`src/rtl/demux_1to4_stream_pkg.sv`:
```
// Shared constants and types for the 1-to-4 stream demultiplexer.
// Channel count and select width live here so every file agrees.
package demux_pkg;

    localparam int NUM_CH = 4;
    localparam int SEL_W  = 2;

    typedef logic [SEL_W-1:0] ch_sel_t;

endpackage

```
`src/rtl/demux_1to4_stream_if.sv`:
```
// Producer-side and consumer-side stream bundle of the demultiplexer.
// master drives beats and consumer readies; slave is the demux itself.
interface demux_1to4_stream_if
    import demux_pkg::*;
#(
    parameter int WIDTH = 1,
    parameter int CNT_W = 8
);

    logic                      in_valid;
    logic                      in_ready;
    ch_sel_t                   in_sel;
    logic [WIDTH-1:0]          in_data;
    logic [NUM_CH-1:0]         out_valid;
    logic [NUM_CH-1:0]         out_ready;
    logic [NUM_CH*WIDTH-1:0]   out_data;
    logic [NUM_CH*CNT_W-1:0]   out_cnt;

    modport master (
        output in_valid,
        output in_sel,
        output in_data,
        output out_ready,
        input  in_ready,
        input  out_valid,
        input  out_data,
        input  out_cnt
    );

    modport slave (
        input  in_valid,
        input  in_sel,
        input  in_data,
        input  out_ready,
        output in_ready,
        output out_valid,
        output out_data,
        output out_cnt
    );

endinterface

```
`src/rtl/demux_1to4_stream_sel_decoder.sv`:
```
// Turns the 2-bit channel select into a one-hot load enable.
// All enables stay low unless the beat is actually accepted.
module sel_decoder_2to4
    import demux_pkg::*;
(
    input  ch_sel_t           i_sel,
    input  logic              i_en,
    output logic [NUM_CH-1:0] o_load
);

    // One-hot decode of the select, gated by the accept strobe
    always_comb begin
        o_load = '0;
        unique case (i_sel)
            2'd0: o_load[0] = i_en;
            2'd1: o_load[1] = i_en;
            2'd2: o_load[2] = i_en;
            2'd3: o_load[3] = i_en;
        endcase
    end

endmodule

```
`src/rtl/demux_1to4_stream.sv`:
```
// Registered 1-to-4 stream demultiplexer with a one-entry holding
// register and a wrap-around delivered-beat counter per channel.
module demux_1to4_stream
    import demux_pkg::*;
#(
    parameter int WIDTH = 1,
    parameter int CNT_W = 8
)(
    input  logic               clk,
    input  logic               rst,
    input  logic               flush,
    demux_1to4_stream_if.slave bus
);

    logic             r_valid [NUM_CH];
    logic [WIDTH-1:0] r_data  [NUM_CH];
    logic [CNT_W-1:0] r_cnt   [NUM_CH];

    logic [NUM_CH-1:0] w_valid;
    logic [NUM_CH-1:0] w_load;
    logic              w_accept;

    // A channel can take a beat when empty or draining this cycle
    assign bus.in_ready = ~flush
                        & (~w_valid[bus.in_sel]
                           | bus.out_ready[bus.in_sel]);

    assign w_accept = bus.in_valid & bus.in_ready;

    sel_decoder_2to4 u_dec (
        .i_sel  (bus.in_sel),
        .i_en   (w_accept),
        .o_load (w_load)
    );

    for (genvar i = 0; i < NUM_CH; i++) begin : g_ch
        logic w_drain;

        assign w_drain = r_valid[i] & bus.out_ready[i];

        assign w_valid[i]                    = r_valid[i];
        assign bus.out_valid[i]              = r_valid[i];
        assign bus.out_data[i*WIDTH +: WIDTH] = r_data[i];
        assign bus.out_cnt[i*CNT_W +: CNT_W]  = r_cnt[i];

        // Delivered beats are counted even in a flush cycle
        always_ff @(posedge clk) begin
            if (rst) begin
                r_cnt[i] <= '0;
            end else if (w_drain) begin
                r_cnt[i] <= r_cnt[i] + CNT_W'(1);
            end
        end

        // Holding slot: a load beats a drain, a flush beats both
        always_ff @(posedge clk) begin
            if (rst) begin
                r_valid[i] <= 1'b0;
                r_data[i]  <= '0;
            end else if (flush) begin
                r_valid[i] <= 1'b0;
            end else if (w_load[i]) begin
                r_valid[i] <= 1'b1;
                r_data[i]  <= bus.in_data;
            end else if (w_drain) begin
                r_valid[i] <= 1'b0;
            end
        end
    end

endmodule

```
`src/flat_wrapper.sv`:
```
// flat-port wrapper written by rule: the top's interface ports become plain ports
module demux_1to4_stream_flat import demux_pkg::*;
#(
    parameter int WIDTH = 1,
    parameter int CNT_W = 8
)
  (clk, rst, flush, bus_in_valid, bus_in_sel, bus_in_data, bus_out_ready, bus_in_ready, bus_out_valid, bus_out_data, bus_out_cnt);
  demux_1to4_stream_if #(.WIDTH(WIDTH), .CNT_W(CNT_W)) bus_i ();
  input  logic clk;
  input  logic rst;
  input  logic flush;
  input wire logic [$bits(bus_i.in_valid)-1:0] bus_in_valid;
  input wire logic [$bits(bus_i.in_sel)-1:0] bus_in_sel;
  input wire logic [$bits(bus_i.in_data)-1:0] bus_in_data;
  input wire logic [$bits(bus_i.out_ready)-1:0] bus_out_ready;
  output wire logic [$bits(bus_i.in_ready)-1:0] bus_in_ready;
  output wire logic [$bits(bus_i.out_valid)-1:0] bus_out_valid;
  output wire logic [$bits(bus_i.out_data)-1:0] bus_out_data;
  output wire logic [$bits(bus_i.out_cnt)-1:0] bus_out_cnt;
  assign bus_i.in_valid = bus_in_valid;
  assign bus_i.in_sel = bus_in_sel;
  assign bus_i.in_data = bus_in_data;
  assign bus_i.out_ready = bus_out_ready;
  assign bus_in_ready = bus_i.in_ready;
  assign bus_out_valid = bus_i.out_valid;
  assign bus_out_data = bus_i.out_data;
  assign bus_out_cnt = bus_i.out_cnt;
  demux_1to4_stream #(.WIDTH(WIDTH), .CNT_W(CNT_W)) u_core (.clk(clk), .rst(rst), .flush(flush), .bus(bus_i));
endmodule
```
`config.mk`:
```
export PLATFORM = asap7
export DESIGN_NAME = demux_1to4_stream_flat
export DESIGN_NICKNAME = d
export VERILOG_FILES = /design/src/rtl/demux_1to4_stream_pkg.sv /design/src/rtl/demux_1to4_stream_if.sv /design/src/rtl/demux_1to4_stream_sel_decoder.sv /design/src/rtl/demux_1to4_stream.sv /design/src/flat_wrapper.sv
export SDC_FILE = /design/constraint.sdc
export NUM_CORES = 1
export LEC_CHECK = 0
export BUFFER_PORTS_ARGS = -buffer_cell BUFx2_ASAP7_75t_R
export CAP_MARGIN = 20
export CORE_ASPECT_RATIO = 0.9
export CORE_UTILIZATION = 30
export CORNER = BC
export DETAILED_ROUTE_END_ITERATION = 10
export GPL_TIMING_DRIVEN = 0
export PLACE_DENSITY = 0.59
export SYNTH_ARGS = -nofsm -noshare
export SYNTH_HDL_FRONTEND = slang
export SYNTH_SLANG_ARGS = --single-unit
```
`constraint.sdc`:
```
# times in ps, capacitances in fF
create_clock -name clk -period 280 [get_ports clk]
set_input_delay 0 -clock clk [delete_from_list [all_inputs] [get_ports clk]]
set_output_delay 0 -clock clk [all_outputs]
set_load 0.5 [all_outputs]
```
# Yosys cells after proc, flatten, opt, wreduce, memory -nomap -nowiden
# Memory sizes are Yosys's and may differ from the RTL's.
# Index checks and enable logic that the tools add are counted.
[word_totals]
reg_bits = 0
mem_bits_rw = 40
inputBits = 11
elab_cells = 118
n_memories = 3
[op_classes]
addsub = 4
magnitude_cmp = 1
eq_ne = 3
mux = 77
bitwise_logic = 29
n_reduce_logical = 1
[memory_table]
columns = ["name", "words", "width", "rd", "rd_clocked_by_memory_dff", "wr", "line", "source"]
rows = [
  ["u_core.r_cnt", 4, 8, 4, 0, 4, "demux_1to4_stream.sv:17", "logic [CNT_W-1:0] r_cnt [NUM_CH];"],
  ["u_core.r_data", 4, 1, 4, 0, 4, "demux_1to4_stream.sv:16", "logic [WIDTH-1:0] r_data [NUM_CH];"],
  ["u_core.r_valid", 4, 1, 4, 0, 4, "demux_1to4_stream.sv:15", "logic r_valid [NUM_CH];"],
]
[op_table]
columns = ["cell", "n"]
rows = [
  ["$mux W1", 71],
  ["$add A8 B1 Y8 const B", 4],
  ["$mux W8", 4],
  ["$or A1 B1 Y1", 21],
  ["$and A1 B1 Y1", 6],
  ["$bmux W1 S2", 2],
  ["$eq A2 B2 Y1 const B", 2],
  ["$lt A2 B3 Y1 const B", 1],
  ["$eq A2 B1 Y1 const B", 1],
  ["$logic_not A2 Y1", 1],
  ["$not A1 Y1", 2],
]

# Depth between registers and ports, before layout
# Gate-level depths: netlist (run 1).
[logic_depth]
word_depth = 13
mapped_depth = 5
mapped_depth_nobuf = 4

# Hierarchy
# Synthesis (run 1) repeated with hierarchy kept, for this count alone.
[hier_totals]
hier_cells = 237
area_unflattened_um2 = 28.256
[by_module_without_submodules]
columns = ["module", "n_inst", "cells_per_inst", "area_per_inst_um2", "seq_area_each_um2"]
rows = [
  ["demux_1to4_stream", 1, 231, 27.760, 11.664],
  ["sel_decoder_2to4", 1, 6, 0.496, 0.000],
]

# Worst setup path after synthesis (run 1)
# OpenSTA, ideal clock, no wires.
[synth_path]
kind = "register to register"
from = "mem u_core.r_valid[0]"
to = "mem u_core.r_cnt[0][7]"
setup_time_ps = 5.8
t_arrival_ps = 149.5
setup_slack_ps = 124.6
stages_incl_launch_ff = 6
path_cell_list = "DFFHQNx1 -> OR2x2 -> OR4x1 -> BUFx6f -> OR4x1 -> AND3x2"
[synth_rtl]
columns = ["item", "line"]
rows = [
  ["from (decl)", "demux_1to4_stream.sv:15"],
  ["to (decl)", "demux_1to4_stream.sv:17"],
]

==> results of run 1 <==
==> state kept, by name, indices dropped and copies added (netlist names) <==
signal	flops
u_core.r_valid	4
u_core.r_data	4
u_core.r_cnt	32
==> layout by cell type, fill, tap and decap left out, types with 2 or more instances in the layout <==
cell type / n
AND4x1_ASAP7_75t_R: 2
BUFx4f_ASAP7_75t_R: 2
DFFHQNx1_ASAP7_75t_R: 40
AND2x2_ASAP7_75t_R: 9
INVx1_ASAP7_75t_R: 50
NOR2x1_ASAP7_75t_R: 3
OR2x2_ASAP7_75t_R: 14
NAND2x1_ASAP7_75t_R: 4
AND3x2_ASAP7_75t_R: 4
OR4x1_ASAP7_75t_R: 9
OR3x1_ASAP7_75t_R: 19
AND3x1_ASAP7_75t_R: 16
OR5x1_ASAP7_75t_R: 4
XNOR2x2_ASAP7_75t_R: 8
NAND3x1_ASAP7_75t_R: 3
BUFx2_ASAP7_75t_R: 98
BUFx6f_ASAP7_75t_R: 4
OA211x2_ASAP7_75t_R: 3
AOI21x1_ASAP7_75t_R: 8
OAI21x1_ASAP7_75t_R: 18
AO21x1_ASAP7_75t_R: 7
==> metrics by stage <==
stage               power [W]  utilization, %
floorplan            0.000241               -
global placement     0.000251            36.8
detailed placement   0.000251            36.8
CTS                  0.000362            39.6
global route         0.000369            39.6
finish               0.000360            39.6
==> tightest hold or removal path: stages <==
cell and delay [ps]:
BUFx2_ASAP7_75t_R 10, BUFx2_ASAP7_75t_R 12, AND2x2_ASAP7_75t_R 16, INVx1_ASAP7_75t_R 10
OAI21x1_ASAP7_75t_R 7
==> layout make-up <==
type,count,area share [%]
clock buffers,7,1.59
flip-flops and latches,40,30.9
inverters,51,5.96
well taps,68,5.26
plain buffers,20,4.68
multi-input cells,134,36.5
repair buffers,78,15.1
==> final timing paths <==
| path | start | end | cells past startpoint |
|---|---|---|---|
| setup / recovery | u_core.r_valid[0]$_SDFFCE_PP0P_ | bus_in_ready | 4 |
| hold / removal | bus_in_data | u_core.r_data[0]$_DFFE_PP_ | 5 |
| setup reg to reg | u_core.r_valid[0]$_SDFFCE_PP0P_ | u_core.r_cnt[0][7]$_SDFFCE_PN0P_ | 5 |
| hold reg to reg | u_core.r_data[0]$_DFFE_PP_ | u_core.r_data[0]$_DFFE_PP_ | 3 |
==> per-layer routing <==
| layer | part of all wire [%] | wire length, um |
|---|---|---|
| M4 | 9.5 | 54 |
| M6 | 0 | 0 |
| M5 | 3.0 | 17 |
| M7 | 0 | 0 |
| M3 | 47 | 266 |
| M2 | 40 | 229 |
==> power by group <==
| part | leakage, nW | internal, W | switching (W) |
|---|---|---|---|
| combinational | 17.8 | 0.0000144 | 0.0000168 |
| sequential | 6.60 | 0.000216 | 0.00000109 |
| clock | 0.391 | 0.0000414 | 0.0000704 |
| total | 24.8 | 0.000271 | 0.0000883 |
==> kinds of logic (layout without fill, tap and decap cells) <==
family,count (synthesis),in the layout
XOR/XNOR,8,8
flip-flops,40,40
AO/OA/AOI/OAI,37,37
AND/OR/NAND/NOR,89,89
buffers and inverters,71,156
==> timing repair <==
action / CTS / global route
endpoints found under the setup margin: 0 / 0
hold buffers: 28 / 0
hold endpoints to repair: 14 / 0
==> insert_results.sql, run 1 <==
INSERT INTO impl_metrics (metric_group, metric, value, unit) VALUES
('clock_tree', 'tritoncts', 'done', ''),
('timing', 'timing.final.setup_violations', '0', ''),
('logic_synthesis', 'ys_ff_latch', '40', ''),
('clock_tree', 'path_clk_slew', '28', 'ps'),
('global_route', 'grtUsagem4', '2.53', '%'),
('route', 'detail_route.first_pass.iterations', '3', ''),
('logic_synthesis', 'synthesis.nets', '256', ''),
('logic_synthesis', 'synth.top_cells.by_count', 'INVx1_ASAP7_75t_R (50), DFFHQNx1_ASAP7_75t_R (40), OR3x1_ASAP7_75t_R (19), OAI21x1_ASAP7_75t_R (18), AND3x1_ASAP7_75t_R (16)', ''),
('setup_path', 'cp_cell_sequence', 'OR3x1, AO21x1, OA211x2, BUFx2', ''),
('floorplanning', 'floorplan_die_height', '11.4', 'um'),
('clock_tree', 'cts_num_sinks', '40', ''),
('global_route', 'globalRoute.busiestLayer', 'M2', ''),
('timing', 'worst_pin_slew', '35.9', 'ps'),
('setup_path', 'cp.buffers_inverters', '1', ''),
('pwr', 'power.density_cell_area', '9540', 'nW/um^2'),
('floorplanning', 'floorplan.initialDensity', '30.9', '%'),
('pwr', 'power.ir.vdd_worst', '3280', 'uV'),
('placement', 'place_hpwl', '422', 'um'),
('layout', 'layout.nets', '341', ''),
('setup_path', 'cp_data_arrival_time', '168', 'ps'),
('timing', 'rsz0062_at_grt', 'false', ''),
('global_route', 'globalRoute.totalOverflow', '0', ''),
('timing', 'finalWorstPathRequiredPeriod', '168', 'ps'),
('layout', 'area_growth_syn_to_layout', '28.1', '%'),
('route', 'drc_errors', '0', ''),
('placement', 'dpl-instance-area', '35.1', 'um^2'),
('logic_synthesis', 'synth-adder-area-share', '0', '%'),
('logic_synthesis', 'synth_area_leader_cell', 'DFFHQNx1_ASAP7_75t_R', ''),
('logic_synthesis', 'syn-instance-count', '245', ''),
('placement', 'gpl.final_weighted_congestion', '0.544', ''),
('setup_path', 'worst_path_dominant_cell_family', 'flip-flops', ''),
('hold_path', 'timing.hold.worst.class', 'input port to flip-flop', ''),
('route', 'wire_per_inst', '1.42', 'um'),
('setup_path', 'ff2ff_setup_slack', '119', 'ps'),
('layout', 'count_of_placed_standard_cells_in_the_final_layout_fillers_left_out', '398', ''),
('timing', 'max-slew-margin-rel', '88.8', '%'),
('logic_synthesis', 'ys_dominant_reg_cell', 'DFFHQNx1_ASAP7_75t_R', ''),
('setup_path', 'startpoint_type', 'flip-flop', ''),
('logic_synthesis', 'post_synth_and_or_nand_nor_area_fraction', '28.5', '%'),
('logic_synthesis', 'synth_sequential_area_ratio', '39.6', '%'),
('route', 'detail-route-antenna-nets', '0', ''),
('placement', 'place.port_buffers', '50', ''),
('job', 'cap_viol_max_count', '0', ''),
('global_route', 'grt_usage', '5.03', '%'),
('pwr', 'leakagePower', '24.8', 'nW'),
('clock_tree', 'cts_buffer_depth', '2', ''),
('logic_synthesis', 'synth.cell_area', '29.4', 'um^2'),
('setup_path', 'critical_path_required', '280', 'ps'),
('floorplanning', 'core-area', '95.2', 'um^2'),
('layout', 'drive_above_1_share', '44.2', '%'),
('clock_tree', 'post_cts_resize_count', '0', ''),
('route', 'wirelength', '567', 'um'),
('status', 'run_status', 'finished clean', ''),
('logic_synthesis', 'synth_async_sr_flop_share', '0', '%'),
('setup_path', 'maximum_fanout_along_the_worst_path', '5', ''),
('timing', 'period_share', '60.2', '%'),
('logic_synthesis', 'synth_cell_types', '25', ''),
('setup_path', 'critical-path-max-stage-delay', '51', 'ps'),
('clock_tree', 'cts_max_level', '2', ''),
('floorplanning', 'die_area', '142', 'um^2'),
('logic_synthesis', 'synth_warnings', '1', ''),
('timing', 'timing.final.hold_violations', '0', ''),
('timing', 'max_freq', '5.94', 'GHz'),
('route', 'drtIter0Drc', '31', ''),
('route', 'routed-via-count', '2214', ''),
('global_route', 'grt_pass1_wl', '917', 'um'),
('logic_synthesis', 'synth_area_leaders', 'DFFHQNx1_ASAP7_75t_R (40%), INVx1_ASAP7_75t_R (7.4%), OAI21x1_ASAP7_75t_R (7.1%)', ''),
('global_route', 'groute.layer.m2.usage', '10.7', '%'),
('floorplanning', 'top_level_ports', '52', ''),
('timing', 'fin_worst_hold_slack', '2.86', 'ps'),
('floorplanning', 'rows', '34', '');
No activity file was read; power rests on OpenSTA's default activity.
==> inputs of run 2 (changes only) <==
Clock period 280 ps to 170 ps, I/O delays scaled along.
==> run 2 against run 1 <==
Against the previous run:
- worst hold slack hardly changed
- cell count is 0.50% higher
- critical path depth stayed put
- clock skew is 0.18 ps higher
- combinational power is 68% higher
- design area is 0.54% higher
- sequential power is 65% higher
- register-to-register slack worse by 110 ps
- highest routed layer unchanged
==> insert_results.sql, run 2 (synthesis gave the netlist of run 1 again) <==
INSERT INTO impl_metrics (metric_group, metric, value, unit) VALUES
('status', 'run_status', 'finished clean', ''),
('route', 'detail-route-antenna-nets', '0', ''),
('setup_path', 'startpoint_type', 'flip-flop', ''),
('hold_path', 'timing.hold.worst.class', 'input port to flip-flop', ''),
('setup_path', 'cp-end-kind', 'output pin', ''),
('timing', 'rsz0062_at_grt', 'true', ''),
('layout', 'top_register', 'u_core.r_cnt', ''),
('pwr', 'p_comb_share', '8.8', '%'),
('timing', 'clock_skew', '3.07', 'ps'),
('clock_tree', 'tritoncts', 'done', ''),
('global_route', 'grt_pass1_vias', '2182', ''),
('setup_path', 'ff2ff_setup_slack', '9', 'ps'),
('floorplanning', 'rows', '34', ''),
('layout', 'regArea', '11.7', 'um^2'),
('clock_tree', 'cts_num_sinks', '40', ''),
('pwr', 'p_clk_share', '31.1', '%'),
('route', 'wire_per_inst', '1.42', 'um'),
('route', 'via_density_per_instance', '5.61', ''),
('timing', 'max-slew-margin-rel', '88.8', '%'),
('floorplanning', 'top_level_ports', '52', ''),
('floorplanning', 'floorplan_die_height', '11.4', 'um'),
('pwr', 'switchingPower', '0.000146', 'W'),
('layout', 'filler_cell_count', '531', ''),
('placement', 'dpl-instance-area', '35.1', 'um^2'),
('timing', 'max_freq', '6.02', 'GHz'),
('timing', 'timing.final.hold_violations', '0', ''),
('pwr', 'seqPwrFrac', '60.1', '%'),
('layout', 'area_growth_syn_to_layout', '28.8', '%'),
('route', 'drtIter0Drc', '38', ''),
('layout', 'antenna_cells', '0', ''),
('floorplanning', 'die_width', '12.4', 'um'),
('floorplanning', 'floorplan.initialDensity', '30.9', '%'),
('setup_path', 'slowest_stage', 'DFFHQNx1_ASAP7_75t_R', ''),
('hold_path', 'hold_path_startpoint', 'bus_in_data', ''),
('global_route', 'grt_usage', '5.05', '%'),
('timing', 'period_share', '97.7', '%'),
('clock_tree', 'cts_max_level', '2', ''),
('layout', 'layout.nets', '343', ''),
('pwr', 'leakagePower', '25.1', 'nW'),
('clock_tree', 'clock_buffers_created_by_tritoncts', '5', ''),
('setup_path', 'cp_data_arrival_time', '166', 'ps'),
('route', 'wirelength', '569', 'um'),
('timing', 'fin_worst_hold_slack', '2.88', 'ps'),
('global_route', 'largest_net_degree_at_the_start_of_global_routing', '12', ''),
('layout', 'largest_register_ffs', '32', ''),
('layout', 'drive_above_1_share', '44.9', '%'),
('hold_path', 'worst_hold_path_depth', '5', ''),
('pwr', 'swShare', '24.6', '%'),
('setup_path', 'maximum_fanout_along_the_worst_path', '5', ''),
('pwr', 'power.density_cell_area', '15700', 'nW/um^2'),
('floorplanning', 'core-area', '95.2', 'um^2'),
('setup_path', 'critical_path_required', '170', 'ps'),
('timing', 'report.final.slew_viol_count', '0', ''),
('timing', 'timing.final.setup_violations', '0', ''),
('route', 'detail_route.first_pass.iterations', '2', ''),
('layout', 'mostFrequentLayoutCell', 'BUFx2_ASAP7_75t_R', ''),
('setup_path', 'reg2reg_depth', '5', ''),
('hold_path', 'hold_end', 'u_core.r_data[0]$_DFFE_PP_', ''),
('timing', 'worst_pin_slew', '35.9', 'ps'),
('setup_path', 'rr_startpoint', 'u_core.r_valid[1]$_SDFFCE_PP0P_', ''),
('job', 'cap_viol_max_count', '0', ''),
('clock_tree', 'cts-root-buf', 'BUFx2_ASAP7_75t_R', ''),
('setup_path', 'end_of_the_worst_register_to_register_path', 'u_core.r_cnt[1][7]$_SDFFCE_PN0P_', ''),
('setup_path', 'critical-path-max-stage-delay', '51', 'ps'),
('timing', 'finalWorstPathRequiredPeriod', '166', 'ps'),
('pwr', 'internal-power', '0.000448', 'W'),
('route', 'drc_errors', '0', ''),
('clock_tree', 'path_clk_slew', '28', 'ps'),
('pwr', 'power.ir.vdd_worst', '5400', 'uV'),
('layout', 'most_frequent_cells_in_the_layout', 'BUFx2_ASAP7_75t_R (97), INVx1_ASAP7_75t_R (50), DFFHQNx1_ASAP7_75t_R (39), OR3x1_ASAP7_75t_R (19), OAI21x1_ASAP7_75t_R (18)', ''),
('setup_path', 'cp_cell_sequence', 'OR3x1, AO21x1, OA211x2, BUFx3', ''),
('global_route', 'globalRoute.totalOverflow', '0', ''),
('clock_tree', 'cts_buffer_depth', '2', ''),
('setup_path', 'criticalPathCategory', 'flip-flop to output pin', ''),
('layout', 'top_regs', 'u_core.r_cnt (32), u_core.r_data (4), u_core.r_valid (4)', ''),
('floorplanning', 'die_area', '142', 'um^2'),
('global_route', 'grt_pass1_wl', '920', 'um'),
('route', 'routed-via-count', '2245', ''),
('placement', 'place_hpwl', '422', 'um'),
('layout', 'design_area', '37.9', 'um^2'),
('placement', 'place.port_buffers', '50', ''),
('layout', 'footprint_of_the_multi_input_gates', '13.8', 'um^2'),
('placement', 'gpl.final_weighted_congestion', '0.544', ''),
('clock_tree', 'clkLatencyLatePin', '39', 'ps');
==> run 2: worst max-delay path by stage <==
| stage | to | slack [ps] | startpoint | cells past startpoint |
|---|---|---|---|---|
| final | bus_in_ready | 4 | u_core.r_valid[2]$_SDFFCE_PP0P_ | 4 |
| after global placement | u_core.r_cnt[0][7]$_SDFFCE_PN0P_ | 9 | u_core.r_valid[0]$_SDFFCE_PP0P_ | 5 |
| after floorplan | u_core.r_cnt[0][7]$_SDFFCE_PN0P_ | 15 | u_core.r_valid[0]$_SDFFCE_PP0P_ | 5 |
| after CTS | bus_in_ready | 0.1 | u_core.r_valid[0]$_SDFFCE_PP0P_ | 4 |
| after global routing | bus_in_ready | -1 | u_core.r_valid[2]$_SDFFCE_PP0P_ | 4 |
| after detailed placement | u_core.r_cnt[0][7]$_SDFFCE_PN0P_ | 9 | u_core.r_valid[0]$_SDFFCE_PP0P_ | 5 |
==> run 2: metrics by stage <==
step	instances	setup TNS, ps	worst slack (ps)	util [%]	total power (W)
2_1_floorplan	245	0	14.6	-	0.000397
3_3_place_gp	363	0	8.63	36.8	0.000413
3_5_place_dp	363	0	8.53	36.8	0.000413
4_1_cts	399	0	0.113	39.7	0.000597
5_1_grt	400	-1.19	-1.19	39.8	0.000609
6_report	400	0	3.91	39.8	0.000594
==> run 2: layer usage <==
| metal | wire length, um | vias up | global-route usage, % |
|---|---|---|---|
| M6 | 0 | 0 | 0 |
| M7 | 0 | - | 0 |
| M4 | 56 | 29 | 2.53 |
| M3 | 265 | 100 | 10.1 |
| M5 | 18 | 0 | 1.27 |
| M1 | - | 956 | - |
| M2 | 229 | 1160 | 10.7 |
==> run 2: power groups by stage <==
| stage | clock, W | combinational, W | sequential [W] |
|---|---|---|---|
| floorplan | 0 | 0.0000257 | 0.000371 |
| global placement | 0 | 0.0000414 | 0.000371 |
| detailed placement | 0 | 0.0000415 | 0.000371 |
| CTS | 0.000188 | 0.0000520 | 0.000357 |
| global route | 0.000196 | 0.0000553 | 0.000357 |
| finish | 0.000185 | 0.0000521 | 0.000357 |
==> run 2: worst max-delay path: cells and delay by family, from the launching register on <==
kind	cells	cell delay, ps
flops	1	51
simple gates	1	24
compound gates	2	39
buf+inv	1	13
==> run 2: repair_timing <==
| item | 4_1_cts | 5_1_grt |
|---|---|---|
| hold buffers | 28 | 0 |
| setup endpoints to repair | 1 | 1 |
| hold endpoints to repair | 14 | 0 |
| pin swaps | 0 | 2 |
| setup buffers | 1 | 1 |
| resized for setup | 0 | 2 |
==> run 2: final cells by class <==
| cell class | instances | share of cell area [%] |
|---|---|---|
| sequential | 40 | 30.8 |
| buffer | 20 | 4.65 |
| inverter | 51 | 5.92 |
| clock buffer | 7 | 1.58 |
| tap | 68 | 5.23 |
| multi-input combinational | 134 | 36.3 |
| timing repair buffer | 80 | 15.5 |
==> inputs of run 3 (changes only) <==
Settings changed: MAX_ROUTING_LAYER from default to M5.
==> run 3 against run 2 <==
Against the previous run:
- critical path depth did not move
- first-iteration DRC count fell by 13%
- design area did not move
- critical path type unchanged
==> insert_results.sql, run 3 (synthesis gave the netlist of run 1 again) <==
INSERT INTO impl_metrics (metric_group, metric, value, unit) VALUES
('pwr', 'swShare', '24.5', '%'),
('timing', 'timing.final.setup_violations', '0', ''),
('timing', 'clock_skew', '2.85', 'ps'),
('layout', 'mostFrequentLayoutCell', 'BUFx2_ASAP7_75t_R', ''),
('global_route', 'grt_pass1_wl', '921', 'um'),
('placement', 'place_worst_setup_slack', '8.50', 'ps'),
('clock_tree', 'cts-root-buf', 'BUFx2_ASAP7_75t_R', ''),
('clock_tree', 'tritoncts', 'done', ''),
('setup_path', 'crit_cells', '4', ''),
('setup_path', 'cp.buffers_inverters', '1', ''),
('setup_path', 'critPathLaunch', 'u_core.r_valid[2]$_SDFFCE_PP0P_', ''),
('layout', 'top_register', 'u_core.r_cnt', ''),
('setup_path', 'end_of_the_worst_register_to_register_path', 'u_core.r_cnt[1][7]$_SDFFCE_PN0P_', ''),
('layout', 'count_of_placed_standard_cells_in_the_final_layout_fillers_left_out', '400', ''),
('floorplanning', 'top_level_ports', '52', ''),
('global_route', 'largest_net_degree_at_the_start_of_global_routing', '12', ''),
('placement', 'number_of_cells_after_detailed_placement', '363', ''),
('clock_tree', 'cts_buffer_depth', '2', ''),
('timing', 'report.final.slew_viol_count', '0', ''),
('floorplanning', 'floorplan_die_height', '11.4', 'um'),
('timing', 'rsz0062_at_grt', 'true', ''),
('timing', 'period_share', '97.5', '%'),
('setup_path', 'ff2ff_setup_slack', '9', 'ps'),
('timing', 'worst_pin_slew', '35.9', 'ps'),
('floorplanning', 'core-area', '95.2', 'um^2'),
('route', 'via_density_per_instance', '5.53', ''),
('setup_path', 'reg2reg_depth', '5', ''),
('setup_path', 'critical_path_required', '170', 'ps'),
('timing', 'finalWorstPathRequiredPeriod', '166', 'ps'),
('route', 'drc_errors', '0', ''),
('pwr', 'p_clk_share', '31.0', '%'),
('global_route', 'globalRoute.totalOverflow', '0', ''),
('setup_path', 'maximum_fanout_along_the_worst_path', '5', ''),
('placement', 'place.port_buffers', '50', ''),
('route', 'detail-route-antenna-nets', '0', ''),
('setup_path', 'cp-end-kind', 'output pin', ''),
('setup_path', 'startpoint_type', 'flip-flop', ''),
('clock_tree', 'path_clk_slew', '28', 'ps'),
('pwr', 'p_comb_share', '8.8', '%'),
('route', 'wl_m2', '238', 'um'),
('placement', 'dpl-instance-area', '35.1', 'um^2'),
('pwr', 'internal-power', '0.000448', 'W'),
('layout', 'design_area', '37.9', 'um^2'),
('pwr', 'power.ir.vdd_worst', '5390', 'uV'),
('floorplanning', 'die_area', '142', 'um^2'),
('global_route', 'grt_usage', '6.58', '%'),
('route', 'wl_m4', '46', 'um'),
('layout', 'antenna_cells', '0', ''),
('route', 'wire_per_inst', '1.42', 'um'),
('setup_path', 'cp_data_arrival_time', '166', 'ps'),
('clock_tree', 'clkLatencyLatePin', '39', 'ps'),
('placement', 'gpl.final_weighted_congestion', '0.590', ''),
('layout', 'drive_above_1_share', '44.9', '%'),
('pwr', 'switchingPower', '0.000145', 'W'),
('setup_path', 'critical-path-max-stage-delay', '51', 'ps'),
('layout', 'most_frequent_cells_in_the_layout', 'BUFx2_ASAP7_75t_R (97), INVx1_ASAP7_75t_R (50), DFFHQNx1_ASAP7_75t_R (39), OR3x1_ASAP7_75t_R (19), OAI21x1_ASAP7_75t_R (18)', ''),
('clock_tree', 'cts_max_level', '2', ''),
('job', 'cap_viol_max_count', '0', ''),
('floorplanning', 'floorplan.initialDensity', '30.9', '%'),
('setup_path', 'rr_startpoint', 'u_core.r_valid[1]$_SDFFCE_PP0P_', ''),
('layout', 'top_regs', 'u_core.r_cnt (32), u_core.r_data (4), u_core.r_valid (4)', ''),
('setup_path', 'cp_cell_sequence', 'OR3x1, AO21x1, OA211x2, BUFx3', ''),
('setup_path', 'worst_path_dominant_cell_family', 'flip-flops', ''),
('layout', 'layout.nets', '343', ''),
('pwr', 'power.density_cell_area', '15600', 'nW/um^2'),
('layout', 'largest_register_ffs', '32', ''),
('hold_path', 'timing.hold.worst.class', 'input port to flip-flop', ''),
('pwr', 'seqPwrFrac', '60.2', '%'),
('timing', 'max_freq', '6.04', 'GHz'),
('layout', 'area_growth_syn_to_layout', '28.8', '%'),
('clock_tree', 'clock_buffers_created_by_tritoncts', '5', ''),
('floorplanning', 'rows', '34', ''),
('route', 'routed-via-count', '2212', ''),
('floorplanning', 'die_width', '12.4', 'um'),
('setup_path', 'criticalPathCategory', 'flip-flop to output pin', ''),
('placement', 'place_hpwl', '422', 'um'),
('pwr', 'leakagePower', '25.1', 'nW'),
('timing', 'max-slew-margin-rel', '88.8', '%'),
('route', 'wl_m3', '257', 'um'),
('setup_path', 'critical_path.endpoint', 'bus_in_ready', ''),
('global_route', 'grt_pass1_vias', '2181', ''),
('clock_tree', 'cts_num_sinks', '40', ''),
('route', 'drtIter0Drc', '33', ''),
('status', 'run_status', 'finished clean', ''),
('setup_path', 'slowest_stage', 'DFFHQNx1_ASAP7_75t_R', ''),
('layout', 'final_core_util', '39.8', '%'),
('timing', 'layout_setup_ws', '4.31', 'ps'),
('route', 'wirelength', '566', 'um'),
('timing', 'timing.final.hold_violations', '0', ''),
('route', 'detail_route.first_pass.iterations', '2', '');
==> run 3: cell counts in the layout (fill, tap and decap cells not counted) <==
No cell type changed its count.
==> run 3: per-stage QoR <==
step / hold slack [ps] / setup TNS (ps) / total power (W)
after floorplan: 6.56 / 0 / 0.000397
after global placement: 19.2 / 0 / 0.000413
after detailed placement: 19.4 / 0 / 0.000413
after CTS: 3.52 / 0 / 0.000597
after global routing: 4.31 / -1.18 / 0.000609
final: 3.17 / 0 / 0.000592
==> run 3: power groups by stage <==
stage / Combinational, W / Clock, W / Sequential [W]
3_5_place_dp: 0.0000415 / 0 / 0.000371
4_1_cts: 0.0000520 / 0.000188 / 0.000357
6_report: 0.0000521 / 0.000184 / 0.000357
2_1_floorplan: 0.0000257 / 0 / 0.000371
3_3_place_gp: 0.0000414 / 0 / 0.000371
5_1_grt: 0.0000553 / 0.000196 / 0.000357
==> run 3: what timing repair did <==
action / 4_1_cts / 5_1_grt
gates resized for setup: 0 / 2
endpoints found under the setup margin: 1 / 1
hold buffers: 28 / 0
pin swaps: 0 / 2
endpoints found under the hold margin: 14 / 0
setup buffers: 1 / 1
==> run 3: area by class of cell <==
type                            instances  area [um^2]
Timing Repair Buffer                   80         5.88
Sequential cell                        40         11.7
Tap cell                               68         1.98
Multi-Input combinational cell        134         13.8
Clock buffer                            7        0.598
Buffer                                 20         1.76
Fill cell                             531         57.3
Inverter                               51         2.25
==> run 3: worst min-delay path by stage <==
stage | startpoint | cells past startpoint | endpoint
6_report | bus_in_data | 5 | u_core.r_data[0]$_DFFE_PP_
5_1_grt | bus_in_data | 5 | u_core.r_data[0]$_DFFE_PP_
2_1_floorplan | bus_in_sel[0] | 2 | u_core.r_valid[1]$_SDFFCE_PP0P_
3_5_place_dp | rst | 2 | u_core.r_valid[1]$_SDFFCE_PP0P_
4_1_cts | bus_in_data | 5 | u_core.r_data[0]$_DFFE_PP_
3_3_place_gp | rst | 2 | u_core.r_valid[3]$_SDFFCE_PP0P_
==> run 3: worst reg2reg max path, stage delays in order (launching register included) <==
cell	delay [ps]
DFFHQNx1_ASAP7_75t_R	49
OR2x2_ASAP7_75t_R	26
OR4x1_ASAP7_75t_R	29
BUFx6f_ASAP7_75t_R	16
OR4x1_ASAP7_75t_R	28
AND3x2_ASAP7_75t_R	14
==> run 3: per-layer routing <==
metal | global-route usage [%] | part of all wire, %
M6 | - | 0
M4 | 2.15 | 8.1
M3 | 9.87 | 45
M2 | 11.1 | 42
M5 | 1.54 | 4.1
M7 | - | 0
